<file path="src/rtl/regfile_write_arbiter.sv">
// regfile_write_arbiter
//   Shares the register file's single write port between two requesters
//   (req0: ALU writeback, req1: load/debug loader) using valid/ready handshakes.
//   One winner per cycle; the winning write is registered onto the port in the
//   following cycle. Writes to register $0 are accepted but discarded.
//
// Build option:
//   RR_ARB_EN  defined   -> round-robin on contention (requester != lastGrant wins)
//              undefined -> fixed priority, requester 0 wins on contention
//
// Ports:
//   clock_in, reset                 clock (rising edge), async active-high reset
//   reqN_valid/reqN_reg/reqN_data   requester N write request
//   reqN_ready                      requester N accepted this cycle (combinational)
//   regWrite/writeReg/writeData     register file write port
//   grant_id                        source of the write currently on the port
//   wr_count0/wr_count1/drop_count  saturating statistics counters
//
// FSM states (what the output stage presents):
//   IDLE   | no write on the port; writeReg/writeData hold last values
//   ISSUE0 | write captured from requester 0 on the port
//   ISSUE1 | write captured from requester 1 on the port
module regfile_write_arbiter #(
    parameter int DATA_W = 32,
    parameter int ADDR_W = 5,
    parameter int CNT_W  = 16
) (
    input  logic              clock_in,
    input  logic              reset,
    input  logic              req0_valid,
    input  logic [ADDR_W-1:0] req0_reg,
    input  logic [DATA_W-1:0] req0_data,
    output logic              req0_ready,
    input  logic              req1_valid,
    input  logic [ADDR_W-1:0] req1_reg,
    input  logic [DATA_W-1:0] req1_data,
    output logic              req1_ready,
    output logic              regWrite,
    output logic [ADDR_W-1:0] writeReg,
    output logic [DATA_W-1:0] writeData,
    output logic              grant_id,
    output logic [CNT_W-1:0]  wr_count0,
    output logic [CNT_W-1:0]  wr_count1,
    output logic [CNT_W-1:0]  drop_count
);

`ifdef RR_ARB_EN
    localparam bit RoundRobin = 1'b1;
`else
    localparam bit RoundRobin = 1'b0;
`endif

    typedef enum logic [1:0] {
        IDLE   = 2'd0,
        ISSUE0 = 2'd1,
        ISSUE1 = 2'd2
    } state_t;

    state_t             stateQ;
    state_t             stateD;
    logic               lastGrant;
    logic               grant0;
    logic               grant1;
    logic               transfer;
    logic               selIsZero;
    logic [ADDR_W-1:0]  selReg;
    logic [DATA_W-1:0]  selData;
    logic               dropQ;
    logic [ADDR_W-1:0]  writeRegQ;
    logic [DATA_W-1:0]  writeDataQ;
    logic               grantIdQ;
    logic [CNT_W-1:0]   cnt0Q;
    logic [CNT_W-1:0]   cnt1Q;
    logic [CNT_W-1:0]   dropCntQ;

    localparam logic [CNT_W-1:0] CntMax = '1;

    // Arbitration and next state. Grants are suppressed during reset so that
    // neither ready can be seen high while reset is asserted.
    always_comb begin
        grant0 = 1'b0;
        grant1 = 1'b0;
        stateD = IDLE;
        if (!reset) begin
            if (req0_valid && req1_valid) begin
                // Fixed-priority builds always take requester 0; round-robin
                // builds take whichever did not win the previous transfer.
                if (!RoundRobin || lastGrant) begin
                    grant0 = 1'b1;
                end else begin
                    grant1 = 1'b1;
                end
            end else if (req0_valid) begin
                grant0 = 1'b1;
            end else if (req1_valid) begin
                grant1 = 1'b1;
            end
        end
        if (grant0) begin
            stateD = ISSUE0;
        end else if (grant1) begin
            stateD = ISSUE1;
        end
    end

    assign req0_ready = grant0;
    assign req1_ready = grant1;
    assign transfer   = grant0 | grant1;
    assign selReg     = grant1 ? req1_reg  : req0_reg;
    assign selData    = grant1 ? req1_data : req0_data;
    assign selIsZero  = (selReg == '0);

    always_ff @(posedge clock_in or posedge reset) begin
        if (reset) begin
            stateQ <= IDLE;
        end else begin
            stateQ <= stateD;
        end
    end

    // Output stage capture. A $0 write still moves the FSM to ISSUEk but is
    // flagged so the port stays disabled and the previous index/data hold.
    always_ff @(posedge clock_in or posedge reset) begin
        if (reset) begin
            lastGrant  <= 1'b1;
            dropQ      <= 1'b0;
            writeRegQ  <= '0;
            writeDataQ <= '0;
            grantIdQ   <= 1'b0;
        end else if (transfer) begin
            lastGrant <= grant1;
            grantIdQ  <= grant1;
            dropQ     <= selIsZero;
            if (!selIsZero) begin
                writeRegQ  <= selReg;
                writeDataQ <= selData;
            end
        end
    end

    // Counters advance at the accepting edge, saturating at all-ones.
    always_ff @(posedge clock_in or posedge reset) begin
        if (reset) begin
            cnt0Q    <= '0;
            cnt1Q    <= '0;
            dropCntQ <= '0;
        end else if (transfer) begin
            if (selIsZero) begin
                if (dropCntQ != CntMax) dropCntQ <= dropCntQ + 1'b1;
            end else if (grant0) begin
                if (cnt0Q != CntMax) cnt0Q <= cnt0Q + 1'b1;
            end else begin
                if (cnt1Q != CntMax) cnt1Q <= cnt1Q + 1'b1;
            end
        end
    end

    // regWrite is decoded from the async-reset state so it falls the moment
    // reset rises, discarding any captured but uncommitted write.
    assign regWrite   = (stateQ != IDLE) && !dropQ;
    assign writeReg   = writeRegQ;
    assign writeData  = writeDataQ;
    assign grant_id   = grantIdQ;
    assign wr_count0  = cnt0Q;
    assign wr_count1  = cnt1Q;
    assign drop_count = dropCntQ;

endmodule

</file>
<file path="config.mk">
export PLATFORM = asap7
export DESIGN_NAME = regfile_write_arbiter
export DESIGN_NICKNAME = d
export VERILOG_FILES = /design/src/rtl/regfile_write_arbiter.sv
export SDC_FILE = /design/constraint.sdc
export NUM_CORES = 1
export LEC_CHECK = 0
export CORE_MARGIN = 3
export CORE_UTILIZATION = 60
export CORNER = BC
export CTS_BUF_LIST = BUFx8_ASAP7_75t_R
export DETAILED_ROUTE_END_ITERATION = 8
export DONT_BUFFER_PORTS = 1
export GPL_ROUTABILITY_DRIVEN = 0
export PLACE_DENSITY = 0.76
export SYNTH_ARGS = -nofsm -noshare
export SYNTH_HDL_FRONTEND = slang
export SYNTH_SLANG_ARGS = --single-unit
export TNS_END_PERCENT = 1
</file>
<file path="constraint.sdc">
# times in ps, capacitances in fF
create_clock -name clock_in -period 893 [get_ports clock_in]
set_clock_uncertainty 10 [all_clocks]
set_input_delay 89.3 -clock clock_in [delete_from_list [all_inputs] [get_ports clock_in]]
set_output_delay 89.3 -clock clock_in [all_outputs]
set_load 5 [all_outputs]
</file>
<file path="asap7_excerpts/config.mk">
# From asap7/config.mk (excerpt)
# The design's config.mk overrides what is set with ?=.
export DONT_USE_CELLS          = *x1p*_ASAP7* *xp*_ASAP7*
export DONT_USE_CELLS          += SDF* ICG*
export PLACE_DENSITY ?= 0.60
export MIN_ROUTING_LAYER       ?= M2
export MIN_CLK_ROUTING_LAYER   ?= M4
export MAX_ROUTING_LAYER       ?= M7
</file>
<file path="asap7_excerpts/tech.lef">
# From asap7/lef/asap7_tech_1x_201209.lef (excerpt)
LAYER M2
  TYPE ROUTING ;
  DIRECTION HORIZONTAL ;
  WIDTH 0.018 ;
  PITCH 0.045 0.036 ;
END M2
LAYER M3
  TYPE ROUTING ;
  DIRECTION VERTICAL ;
  PITCH 0.036 ;
  WIDTH 0.018 ;
END M3
LAYER M4
  TYPE ROUTING ;
  DIRECTION HORIZONTAL ;
  PITCH 0.048 ;
  WIDTH 0.024 ;
END M4
LAYER M5
  TYPE ROUTING ;
  DIRECTION VERTICAL ;
  PITCH 0.048 ;
  WIDTH 0.024 ;
END M5
LAYER M6
  TYPE ROUTING ;
  DIRECTION HORIZONTAL ;
  PITCH 0.064 ;
  WIDTH 0.032 ;
END M6
LAYER M7
  TYPE ROUTING ;
  DIRECTION VERTICAL ;
  PITCH 0.064 ;
  WIDTH 0.032 ;
  TYPE ROUTING ;
  DIRECTION VERTICAL ;
END M7
# From asap7/lef/asap7sc7p5t_28_R_1x_220121a.lef (excerpt)
SITE asap7sc7p5t
  CLASS CORE ;
  SIZE 0.054 BY 0.270 ;
END asap7sc7p5t
</file>
<file path="asap7_excerpts/setRC.tcl">
# From asap7/setRC.tcl (excerpt)
# Resistance in kohm and capacitance in fF, per um of wire. Final timing uses extracted values instead.
set_layer_rc -layer M2 -resistance 4.62311E-02 -capacitance 1.84542E-01
set_layer_rc -layer M3 -resistance 3.63251E-02 -capacitance 1.53955E-01
set_layer_rc -layer M4 -resistance 2.03083E-02 -capacitance 1.89434E-01
set_layer_rc -layer M5 -resistance 1.93005E-02 -capacitance 1.71593E-01
set_layer_rc -layer M6 -resistance 1.18619E-02 -capacitance 1.76146E-01
set_layer_rc -layer M7 -resistance 1.25311E-02 -capacitance 1.47030E-01
set_wire_rc -signal -resistance 3.23151E-02 -capacitance 1.73323E-01
set_wire_rc -clock -resistance 5.13971E-02 -capacitance 1.44549E-01
</file>
<file path="asap7_excerpts/cells.lib">
/* An excerpt, not the whole library; the values are those that the flow read. It holds, for a
   selection of cell families, the type with the most total area after synthesis (run 1). It also
   covers part of the worst setup path after layout (run 1). Some of that path's arcs have their
   delay table, in full. Units and nominal conditions, the same in each file, are given once. Other
   cells, attributes and tables are omitted. */
/* asap7/lib/NLDM/asap7sc7p5t_INVBUF_RVT_FF_nldm_220122.lib.gz */
library (asap7sc7p5t_INVBUF_RVT_FF_nldm_211120) {
  delay_model : table_lookup;
  capacitive_load_unit (1,ff);
  leakage_power_unit : "1pW";
  time_unit : "1ps";
  voltage_unit : "1V";
  nom_temperature : 0;
  nom_voltage : 0.77;
  operating_conditions (PVT_0P77V_0C) {
    process : 1;
    temperature : 0;
    voltage : 0.77;
  }
  lu_table_template (delay_template_7x7_x1) {
    variable_1 : input_net_transition;
    variable_2 : total_output_net_capacitance;
  }
  cell (BUFx3_ASAP7_75t_R) {
    area : 0.08748;
    pin (Y) {
      direction : output;
      function : "A";
      max_capacitance : 92.16;
      timing () {
        related_pin : "A";
        timing_sense : positive_unate;
        timing_type : combinational;
        cell_rise (delay_template_7x7_x1) {
          index_1 ("5, 10, 20, 40, 80, 160, 320");
          index_2 ("1.44, 2.88, 5.76, 11.52, 23.04, 46.08, 92.16");
          values ( \
            "11.5991, 13.2707, 16.1685, 21.4832, 31.7658, 52.1587, 92.8633", \
            "13.1278, 14.7776, 17.6644, 22.9715, 33.2555, 53.6453, 94.3518", \
            "15.8255, 17.495, 20.3944, 25.6585, 35.9459, 56.3511, 97.0527", \
            "19.397, 21.1285, 24.0605, 29.4169, 39.6587, 60.0748, 100.767", \
            "24.01, 25.8579, 28.8689, 34.2457, 44.549, 64.9698, 105.804", \
            "29.7434, 31.8028, 35.0564, 40.4207, 50.6544, 71.1613, 111.883", \
            "36.184, 38.5544, 42.1955, 48.0169, 58.3653, 78.6883, 119.356" \
          );
        }
      }
    }
    pin (A) {
      direction : input;
      capacitance : 0.693513;
      rise_capacitance : 0.693366;
      fall_capacitance : 0.693513;
    }
  }
  cell (INVx1_ASAP7_75t_R) {
    area : 0.04374;
    pin (Y) {
      direction : output;
      function : "!A";
      max_capacitance : 46.08;
      timing () {
        related_pin : "A";
        timing_sense : negative_unate;
        timing_type : combinational;
        cell_fall (delay_template_7x7_x1) {
          index_1 ("5, 10, 20, 40, 80, 160, 320");
          index_2 ("0.72, 1.44, 2.88, 5.76, 11.52, 23.04, 46.08");
          values ( \
            "4.69356, 6.37879, 9.72935, 16.3992, 29.7051, 56.2699, 109.458", \
            "5.91043, 7.93671, 11.3697, 17.9746, 31.2557, 57.8164, 110.967", \
            "7.4414, 10.1602, 14.3589, 21.2492, 34.4354, 61.0358, 114.182", \
            "9.35102, 13.0167, 18.6943, 27.2499, 40.9069, 67.4718, 120.526", \
            "11.6061, 16.525, 24.021, 35.6269, 53.035, 80.1167, 133.667", \
            "14.0438, 20.6049, 30.6629, 45.8437, 69.4384, 104.651, 159.314", \
            "15.9662, 24.7547, 38.2493, 58.9832, 90.5531, 137.12, 207.424" \
          );
        }
      }
    }
    pin (A) {
      direction : input;
      capacitance : 0.683716;
      rise_capacitance : 0.683678;
      fall_capacitance : 0.683716;
    }
  }
}
/* asap7/lib/NLDM/asap7sc7p5t_SIMPLE_RVT_FF_nldm_211120.lib.gz */
library (asap7sc7p5t_SIMPLE_RVT_FF_nldm_250407) {
  lu_table_template (delay_template_7x7) {
    variable_1 : input_net_transition;
    variable_2 : total_output_net_capacitance;
  }
  cell (AND4x1_ASAP7_75t_R) {
    area : 0.10206;
    cell_leakage_power : 60.849;
    leakage_power () {
      value : 60.849;
    }
    pin (Y) {
      direction : output;
      function : "(A * B * C * D)";
      max_capacitance : 46.08;
    }
    pin (A) {
      direction : input;
      capacitance : 0.65759;
      rise_capacitance : 0.656388;
      fall_capacitance : 0.65759;
    }
    pin (B) {
      direction : input;
      capacitance : 0.613859;
      rise_capacitance : 0.613859;
      fall_capacitance : 0.603316;
    }
    pin (C) {
      direction : input;
      capacitance : 0.612111;
      rise_capacitance : 0.612111;
      fall_capacitance : 0.600632;
    }
    pin (D) {
      direction : input;
      capacitance : 0.630056;
      rise_capacitance : 0.630056;
      fall_capacitance : 0.617848;
    }
  }
  cell (NAND2x1_ASAP7_75t_R) {
    area : 0.08748;
    cell_leakage_power : 73.0228;
    leakage_power () {
      value : 73.0228;
    }
    pin (Y) {
      direction : output;
      function : "(!A) + (!B)";
      max_capacitance : 46.08;
    }
    pin (A) {
      direction : input;
      capacitance : 1.07898;
      rise_capacitance : 1.07898;
      fall_capacitance : 1.04531;
    }
    pin (B) {
      direction : input;
      capacitance : 1.08055;
      rise_capacitance : 1.07894;
      fall_capacitance : 1.08055;
    }
  }
  cell (OR3x1_ASAP7_75t_R) {
    area : 0.08748;
    pin (Y) {
      direction : output;
      function : "(A) + (B) + (C)";
      max_capacitance : 46.08;
      timing () {
        related_pin : "A";
        timing_sense : positive_unate;
        timing_type : combinational;
        cell_fall (delay_template_7x7) {
          index_1 ("5, 10, 20, 40, 80, 160, 320");
          index_2 ("0.72, 1.44, 2.88, 5.76, 11.52, 23.04, 46.08");
          values ( \
            "17.9991, 20.5635, 24.8166, 32.2026, 45.8747, 72.5993, 125.823", \
            "19.2306, 21.7854, 26.045, 33.4353, 47.1098, 73.841, 127.065", \
            "22.079, 24.6317, 28.8915, 36.2849, 49.9621, 76.7037, 129.928", \
            "26.5332, 29.1725, 33.542, 41.0852, 54.8386, 81.5859, 134.822", \
            "33.1559, 35.8486, 40.2492, 47.8224, 61.7935, 88.764, 142.04", \
            "43.2044, 46.103, 50.6897, 58.3465, 72.2511, 99.2284, 152.798", \
            "59.3552, 62.4705, 67.4788, 75.4555, 89.3861, 116.242, 169.615" \
          );
        }
      }
    }
    pin (A) {
      direction : input;
      capacitance : 0.653695;
      rise_capacitance : 0.653695;
      fall_capacitance : 0.652467;
    }
    pin (B) {
      direction : input;
      capacitance : 0.613187;
      rise_capacitance : 0.60146;
      fall_capacitance : 0.613187;
    }
    pin (C) {
      direction : input;
      capacitance : 0.646268;
      rise_capacitance : 0.633163;
      fall_capacitance : 0.646268;
    }
  }
}
/* asap7/lib/NLDM/asap7sc7p5t_SEQ_RVT_FF_nldm_220123.lib */
library (asap7sc7p5t_SEQ_RVT_FF_nldm_220123) {
  cell (DFFASRHQNx1_ASAP7_75t_R) {
    area : 0.37908;
    leakage_power () {
      value : 190.671;
    }
    pin (QN) {
      direction : output;
      function : "IQN";
      max_capacitance : 46.08;
    }
    pin (CLK) {
      direction : input;
      capacitance : 0.503152;
      rise_capacitance : 0.503152;
      fall_capacitance : 0.502958;
    }
    pin (D) {
      direction : input;
      capacitance : 0.623429;
      rise_capacitance : 0.623429;
      fall_capacitance : 0.620511;
    }
    pin (RESETN) {
      direction : input;
      capacitance : 0.802909;
      rise_capacitance : 0.802909;
      fall_capacitance : 0.800303;
    }
    pin (SETN) {
      direction : input;
      capacitance : 1.16446;
      rise_capacitance : 1.16211;
      fall_capacitance : 1.16446;
    }
    ff (IQN,IQNN) {
      clear : "!SETN";
      clocked_on : "CLK";
      next_state : "!D";
      preset : "!RESETN";
    }
  }
}
</file>
Cells and area after synthesis (run 1), for the excerpt's cell types
Cells by type: DFFASRHQNx1 (number 89, total area 33.738 um^2); NAND2x1 (number 74, total area 6.474 um^2); AND4x1 (number 44, total area 4.491 um^2); INVx1 (number 98, total area 4.287 um^2); OR3x1 (number 23, total area 2.012 um^2); BUFx3 (number 5, total area 0.437 um^2); types not in the excerpt (29) (number 183, total area 21.826 um^2); total (number 516, total area 73.264 um^2).

Worst setup path after layout (run 1), arc by arc
With extracted wires. A load is pins plus wire; the timer also models wire resistance, so a delay can differ from the table's value at that load.

Kind: input-to-output. Arrival at the input port: 89.3 ps.

Arcs: INVx1 (pins A -> Y, edges rise -> fall, wire delay to the input 1.4 ps, input transition 4.3 ps, output load 3.16 fF, cell delay 10.0 ps, output arrival 100.7 ps); OR3x1 (pins A -> Y, edges fall -> fall, wire delay to the input 0.2 ps, input transition 17.7 ps, output load 0.77 fF, cell delay 21.6 ps, output arrival 122.5 ps); BUFx3 (pins A -> Y, edges fall -> fall, wire delay to the input 0.1 ps, input transition 8.8 ps, output load 45.82 fF, cell delay 28.6 ps, output arrival 151.1 ps); INVx1 (pins A -> Y, edges fall -> rise, wire delay to the input 37.4 ps, input transition 138.7 ps, output load 9.72 fF, cell delay 66.7 ps, output arrival 255.2 ps); BUFx3 (pins A -> Y, edges rise -> rise, wire delay to the input 0.6 ps, input transition 93.5 ps, output load 41.00 fF, cell delay 51.1 ps, output arrival 306.8 ps).

Arrival time: 327.6 ps. Required time: 793.7 ps. Setup slack: 466.1 ps.

==> results of run 1 <==
## flip-flops by register name, indices dropped and copies added (netlist names)
name / count
wr_count1: 16
stateQ: 2
drop_count: 16
wr_count0: 16
dropQ: 1
writeReg: 5
grant_id: 1
writeData: 32
## power breakdown
group	total [mW]	switching [mW]	leakage, nW	internal [mW]
registers	0.201	0.0340	10.5	0.167
logic	0.143	0.0983	26.5	0.0451
clock network	0.111	0.0528	1.92	0.0582
total	0.455	0.185	38.9	0.270
## cell usage after synthesis (3+ instances only)
cell | number | share of area (%)
INVx1 | 98 | 5.9
DFFASRHQNx1 | 89 | 46
NAND2x1 | 74 | 8.8
AND4x1 | 44 | 6.1
AOI21x1 | 37 | 5.9
XNOR2x2 | 25 | 5.5
OR3x1 | 23 | 2.7
OR4x1 | 20 | 2.8
BUFx2 | 16 | 1.6
XNOR2x1 | 13 | 3.1
OR5x1 | 10 | 1.6
AND2x2 | 7 | 0.84
AND5x1 | 7 | 1.1
NOR2x1 | 7 | 0.84
AND3x1 | 6 | 0.72
AO21x1 | 5 | 0.60
BUFx3 | 5 | 0.60
OAI21x1 | 5 | 0.80
BUFx6f | 4 | 0.80
OR2x2 | 4 | 0.48
OA21x2 | 3 | 0.42
## worst max-delay path: cells and delay by family
| kind | cells | cell delay [ps] |
|---|---|---|
| AND/OR/NAND/NOR | 1 | 22 |
| buffers and inverters | 4 | 156 |
## cell families (layout without fill, tap and decap cells)
| logic type | count (synthesis) | in the layout | synth area share (%) |
|---|---|---|---|
| simple gates | 206 | 206 | 26.8 |
| buf+inv | 125 | 118 | 9.07 |
| flops | 89 | 89 | 46.0 |
| compound gates | 57 | 57 | 9.45 |
| xor+xnor | 38 | 38 | 8.58 |
| other cells | 1 | 89 | 0.0597 |
## stage by stage
step | instances | instance area (um2)
floorplan | 604 | 77.1
global placement | 661 | 77.4
detailed placement | 661 | 77.4
CTS | 677 | 79.7
global route | 677 | 79.7
finish | 677 | 79.7
## layout make-up
cell class / count / area, um2 / area share, %
sequential: 89 / 33.7 / 42.3
clock buffer: 11 / 1.92 / 2.41
inverter: 99 / 4.34 / 5.45
tie: 89 / 3.89 / 4.88
tap: 80 / 2.33 / 2.93
timing repair buffer: 3 / 0.262 / 0.329
clock inverter: 5 / 0.365 / 0.457
multi-input combinational: 301 / 32.8 / 41.2
## metal layers
metal  GRT usage, %  vias up
M7                0        -
M6                0        0
M5             4.32        0
M4             5.44      110
M3             12.9      434
M2             13.3     2663
M1                -     1742
## cells in the final DEF (no fill, tap or decap)
cell type	n
AO31x2	1
XNOR2x2	25
AND4x1	44
AND2x2	7
XNOR2x1	13
NAND2x2	1
OR2x2	4
TIEHIx1	89
OR5x1	10
AOI211x1	1
INVx1	99
OAI21x1	5
NAND2x1	74
AND4x2	1
OR4x1	20
NOR3x1	1
AO211x2	1
AND5x1	7
AOI21x1	37
INVx4	3
AO21x1	5
OA22x2	1
OA21x2	3
BUFx3	3
OA31x2	1
AND3x1	6
AO22x1	1
DFFASRHQNx1	89
AOI22x1	1
INVx2	2
BUFx8	11
NOR2x1	7
OR3x2	1
OR3x1	23
## path summary, 6_finish.rpt
| kind | start | end | slack (ps) | cells after the start |
|---|---|---|---|---|
| min in group asynchronous | reset | wr_count1[5] | 52 | 1 |
| max in group asynchronous | reset | writeData[30] | 717 | 2 |
| setup / recovery | req1_valid | req1_ready | 466 | 5 |
| setup reg to reg | wr_count0[0] | wr_count0[13] | 632 | 5 |
| hold / removal | writeData[6] | writeData[6] | 29 | 1 |
| hold reg to reg | writeData[6] | writeData[6] | 29 | 1 |
==> metrics.cfg, run 1 <==
[detailed_routing]
antenna_left = 0
wl_m3_um = 767
drtIter0Drc = 151
avgViaCountPerCell = 7.31
avgRoutedWirePerCell_um = 2.66
remaining_drc_errors = 0
routed.top_layer = M5
wl_m4_um = 335
drtPass1Iterations = 4
routed_wl_um = 1800
wl_m2_um = 527
vias = 4949

[cells_and_area]
final_util_pct = 67.0
nNetsFinal = 670
area_growth_pct = 8.78
layout-drive-gt1-share_pct = 10.9
nFillCells = 618
diodes = 0

[worst_setup_path]
cp_max_fo = 38
end_kind = output pin
timing.critical_path.required_ps = 794
critical_path.cell_chain = INVx1 > OR3x1 > BUFx3 > INVx1 > BUFx3
slowest_delay_ps = 67
critical_path_class = in -> out
crit_path_top_delay_cell = INVx1
arrival_ps = 328
start_kind = primary input

[sta]
fmax_ghz = 2.34
maxSlewViolCount = 0
setup_viol = 0
layout_setup_ws_ps = 466
hold_viol = 0
worstMarginPinSlew_ps = 207
slew_headroom_pct = 35.3
whs_ps = 29.3
post-route-min-period_ps = 427
finalSetupTns_ps = 0
fin_crit_sh_pct = 47.8
rsz0062_at_grt = false

[power]
powerDensity_mw_per_mm2 = 5710
power_uw = 455
power_leakage_nw = 38.9
peakVddDrop_v = 0.00306

[global_route]
grt.overflow.total = 0
grt_max_degree = 66
grt_pass1_wl_um = 2650
grt_use_total_pct = 7.24
grt_pass1_vias = 4684

[place]
pre_cts_slack_ps = 468
port_buffers = 0
dp_hpwl_um = 1430

[clock_network]
clkSinkCount = 89
cts_resized = 0
post-cts-setup-buffer-count = 0
cts_root_buf = BUFx8
clockBufferDepth = 2
cts_tree = done
clk_pin_slew_ps = 13
cts_hold_buf = 0
cts_buffers = 9
htreeDepth = 3
clock_latency_ps = 41

[synth]
syn_inst = 516
yosysSeqAreaShare_pct = 46.0
async_reset_ff_share_pct = 100
ys.flop_type = DFFASRHQNx1
yosysWarningCount = 1
avgSynthCellArea_um2 = 0.142
yosysUniqueCellTypes = 35
syn_area_um2 = 73.3
yosys_register_bits = 89

[floorplan]
initial_core_util_pct = 61.6
dieHeight_um = 17.1
core_area_um2 = 119
die_x_um = 17.1
die_area_um2 = 291
io_pins = 167
rows = 40

[hold_path]
hp-class = reg -> reg

[status]
status = complete, no violations

[flow_run]
maxCapViolCount = 0

No activity file was read; power rests on OpenSTA's default activity.
==> run 2, diff against run 1 <==
Clock period 893 ps to 450 ps, I/O delays scaled along.
==> run 2 against run 1 <==
Core utilization hardly changed. Flip-flop and latch count is the same. Total power increased by 93%. Design area about the same. Critical endpoint unchanged. Via count down 1.7%. Register-to-register slack got worse by 440 ps. Critical path depth did not move. Sequential share of layout area is essentially flat. Clock power is 77% higher. First-iteration DRC count decreased by 27%.
==> metrics.cfg, run 2 (synthesized netlist as in run 1, its figures left out) <==
[power]
peakVddDrop_v = 0.00667
powerDensity_mw_per_mm2 = 11000
power_leakage_nw = 38.9

[detailed_routing]
antenna_left = 0
wl_m2_um = 514
vias = 4863
drtIter0Drc = 110
avgViaCountPerCell = 7.16
wl_m4_um = 346
routed_wl_um = 1770
remaining_drc_errors = 0
avgRoutedWirePerCell_um = 2.60
wl_m3_um = 736
drtPass1Iterations = 4

[clock_network]
cts_root_buf = BUFx8
clkSinkCount = 89
cts_hold_buf = 0
cts_buffers = 9
post-cts-setup-buffer-count = 0
cts_resized = 0
clock_latency_ps = 41
clk_pin_slew_ps = 12
cts_tree = done
clockBufferDepth = 2
htreeDepth = 3

[sta]
finalSetupTns_ps = 0
slew_headroom_pct = 55.5
rsz0062_at_grt = false
maxSlewViolCount = 0
setup_viol = 0
fmax_ghz = 3.23
whs_ps = 5.11
post-route-min-period_ps = 310
fin_crit_sh_pct = 68.8
worstMarginPinSlew_ps = 142
layout_setup_ws_ps = 140
hold_viol = 0

[global_route]
grt.overflow.total = 0
grt_max_degree = 65
grt_use_total_pct = 7.22
grt_pass1_wl_um = 2660
grt_pass1_vias = 4567

[cells_and_area]
layout_common_cells = 103 x INVx1, 89 x DFFASRHQNx1, 89 x TIEHIx1, 74 x NAND2x1, 44 x AND4x1
layout-drive-gt1-share_pct = 10.5
nNetsFinal = 673
mostFrequentLayoutCell = INVx1
nFillCells = 648
area_growth_pct = 8.70
final_area_um2 = 79.6
diodes = 0
largest_reg_flops = 32

[hold_path]
holdCritStartpoint = req0_valid
hp-class = in -> reg

[worst_setup_path]
critical_path_class = in -> out
timing.critical_path.required_ps = 395
critical_path.cell_chain = INVx1 > OR3x1 > BUFx3 > INVx1 > BUFx3
worstSetupStartpoint = req1_valid
r2r-start = wr_count0[0]
end_kind = output pin
cp_max_fo = 38
slowest_delay_ps = 46
crit_path_top_delay_cell = BUFx3
arrival_ps = 255
start_kind = primary input

[floorplan]
io_pins = 167
rows = 40
dieHeight_um = 17.1
initial_core_util_pct = 61.6
die_x_um = 17.1
die_area_um2 = 291
core_area_um2 = 119

[place]
port_buffers = 0
dp_hpwl_um = 1420
pre_cts_slack_ps = 144
place_area_um2 = 77.7

[status]
status = complete, no violations

[flow_run]
maxCapViolCount = 0

-- run 2: cell types whose count changed in the layout (fill, tap and decap cells not counted), sizes merged --
cell	delta
BUF	+2
-- run 2: worst paths after layout --
kind | end | slack [ps] | cells after the start
min | grant_id | 5 | 2
min in group asynchronous | wr_count1[13] | 15 | 2
max in group asynchronous | wr_count1[8] | 384 | 2
max reg2reg | wr_count0[11] | 189 | 5
min reg2reg | writeData[10] | 29 | 1
max | req1_ready | 140 | 5
-- run 2: metrics by stage --
| step | power (mW) | std cells | util, % |
|---|---|---|---|
| CTS | 0.888 | 679 | 66.9 |
| finish | 0.880 | 679 | 66.9 |
| detailed placement | 0.693 | 664 | 65.3 |
| floorplan | 0.661 | 604 | - |
| global placement | 0.688 | 664 | 65.3 |
| global route | 0.910 | 679 | 66.9 |
-- run 2: area by class of cell --
type,count,area [um2],share of cell area [%]
clock buffer,10,1.75,2.20
clock inverter,5,0.219,0.275
inverter,99,4.34,5.46
multi-input combinational,301,32.8,41.2
sequential,89,33.7,42.4
tap,80,2.33,2.93
tie,89,3.89,4.89
timing repair buffer,6,0.525,0.659
-- run 2: power breakdown --
part / total, mW / leakage (nW) / switching (mW) / internal [mW]
combinational: 0.284 / 26.8 / 0.194 / 0.0896
clock: 0.197 / 1.60 / 0.0945 / 0.103
sequential: 0.399 / 10.5 / 0.0676 / 0.331
total: 0.880 / 38.9 / 0.356 / 0.524
-- run 2: routing by layer --
layer	share of wire (%)	track usage, %
M4	20	5.64
M2	29	13.2
M5	9.6	4.27
M3	42	12.9
M6	0	0
M7	0	0
-- run 2: worst max-delay path, delay by kind of cell --
kind                   cells  cell delay, ps
buffers and inverters      4             126
and+or+nand+nor            1              22
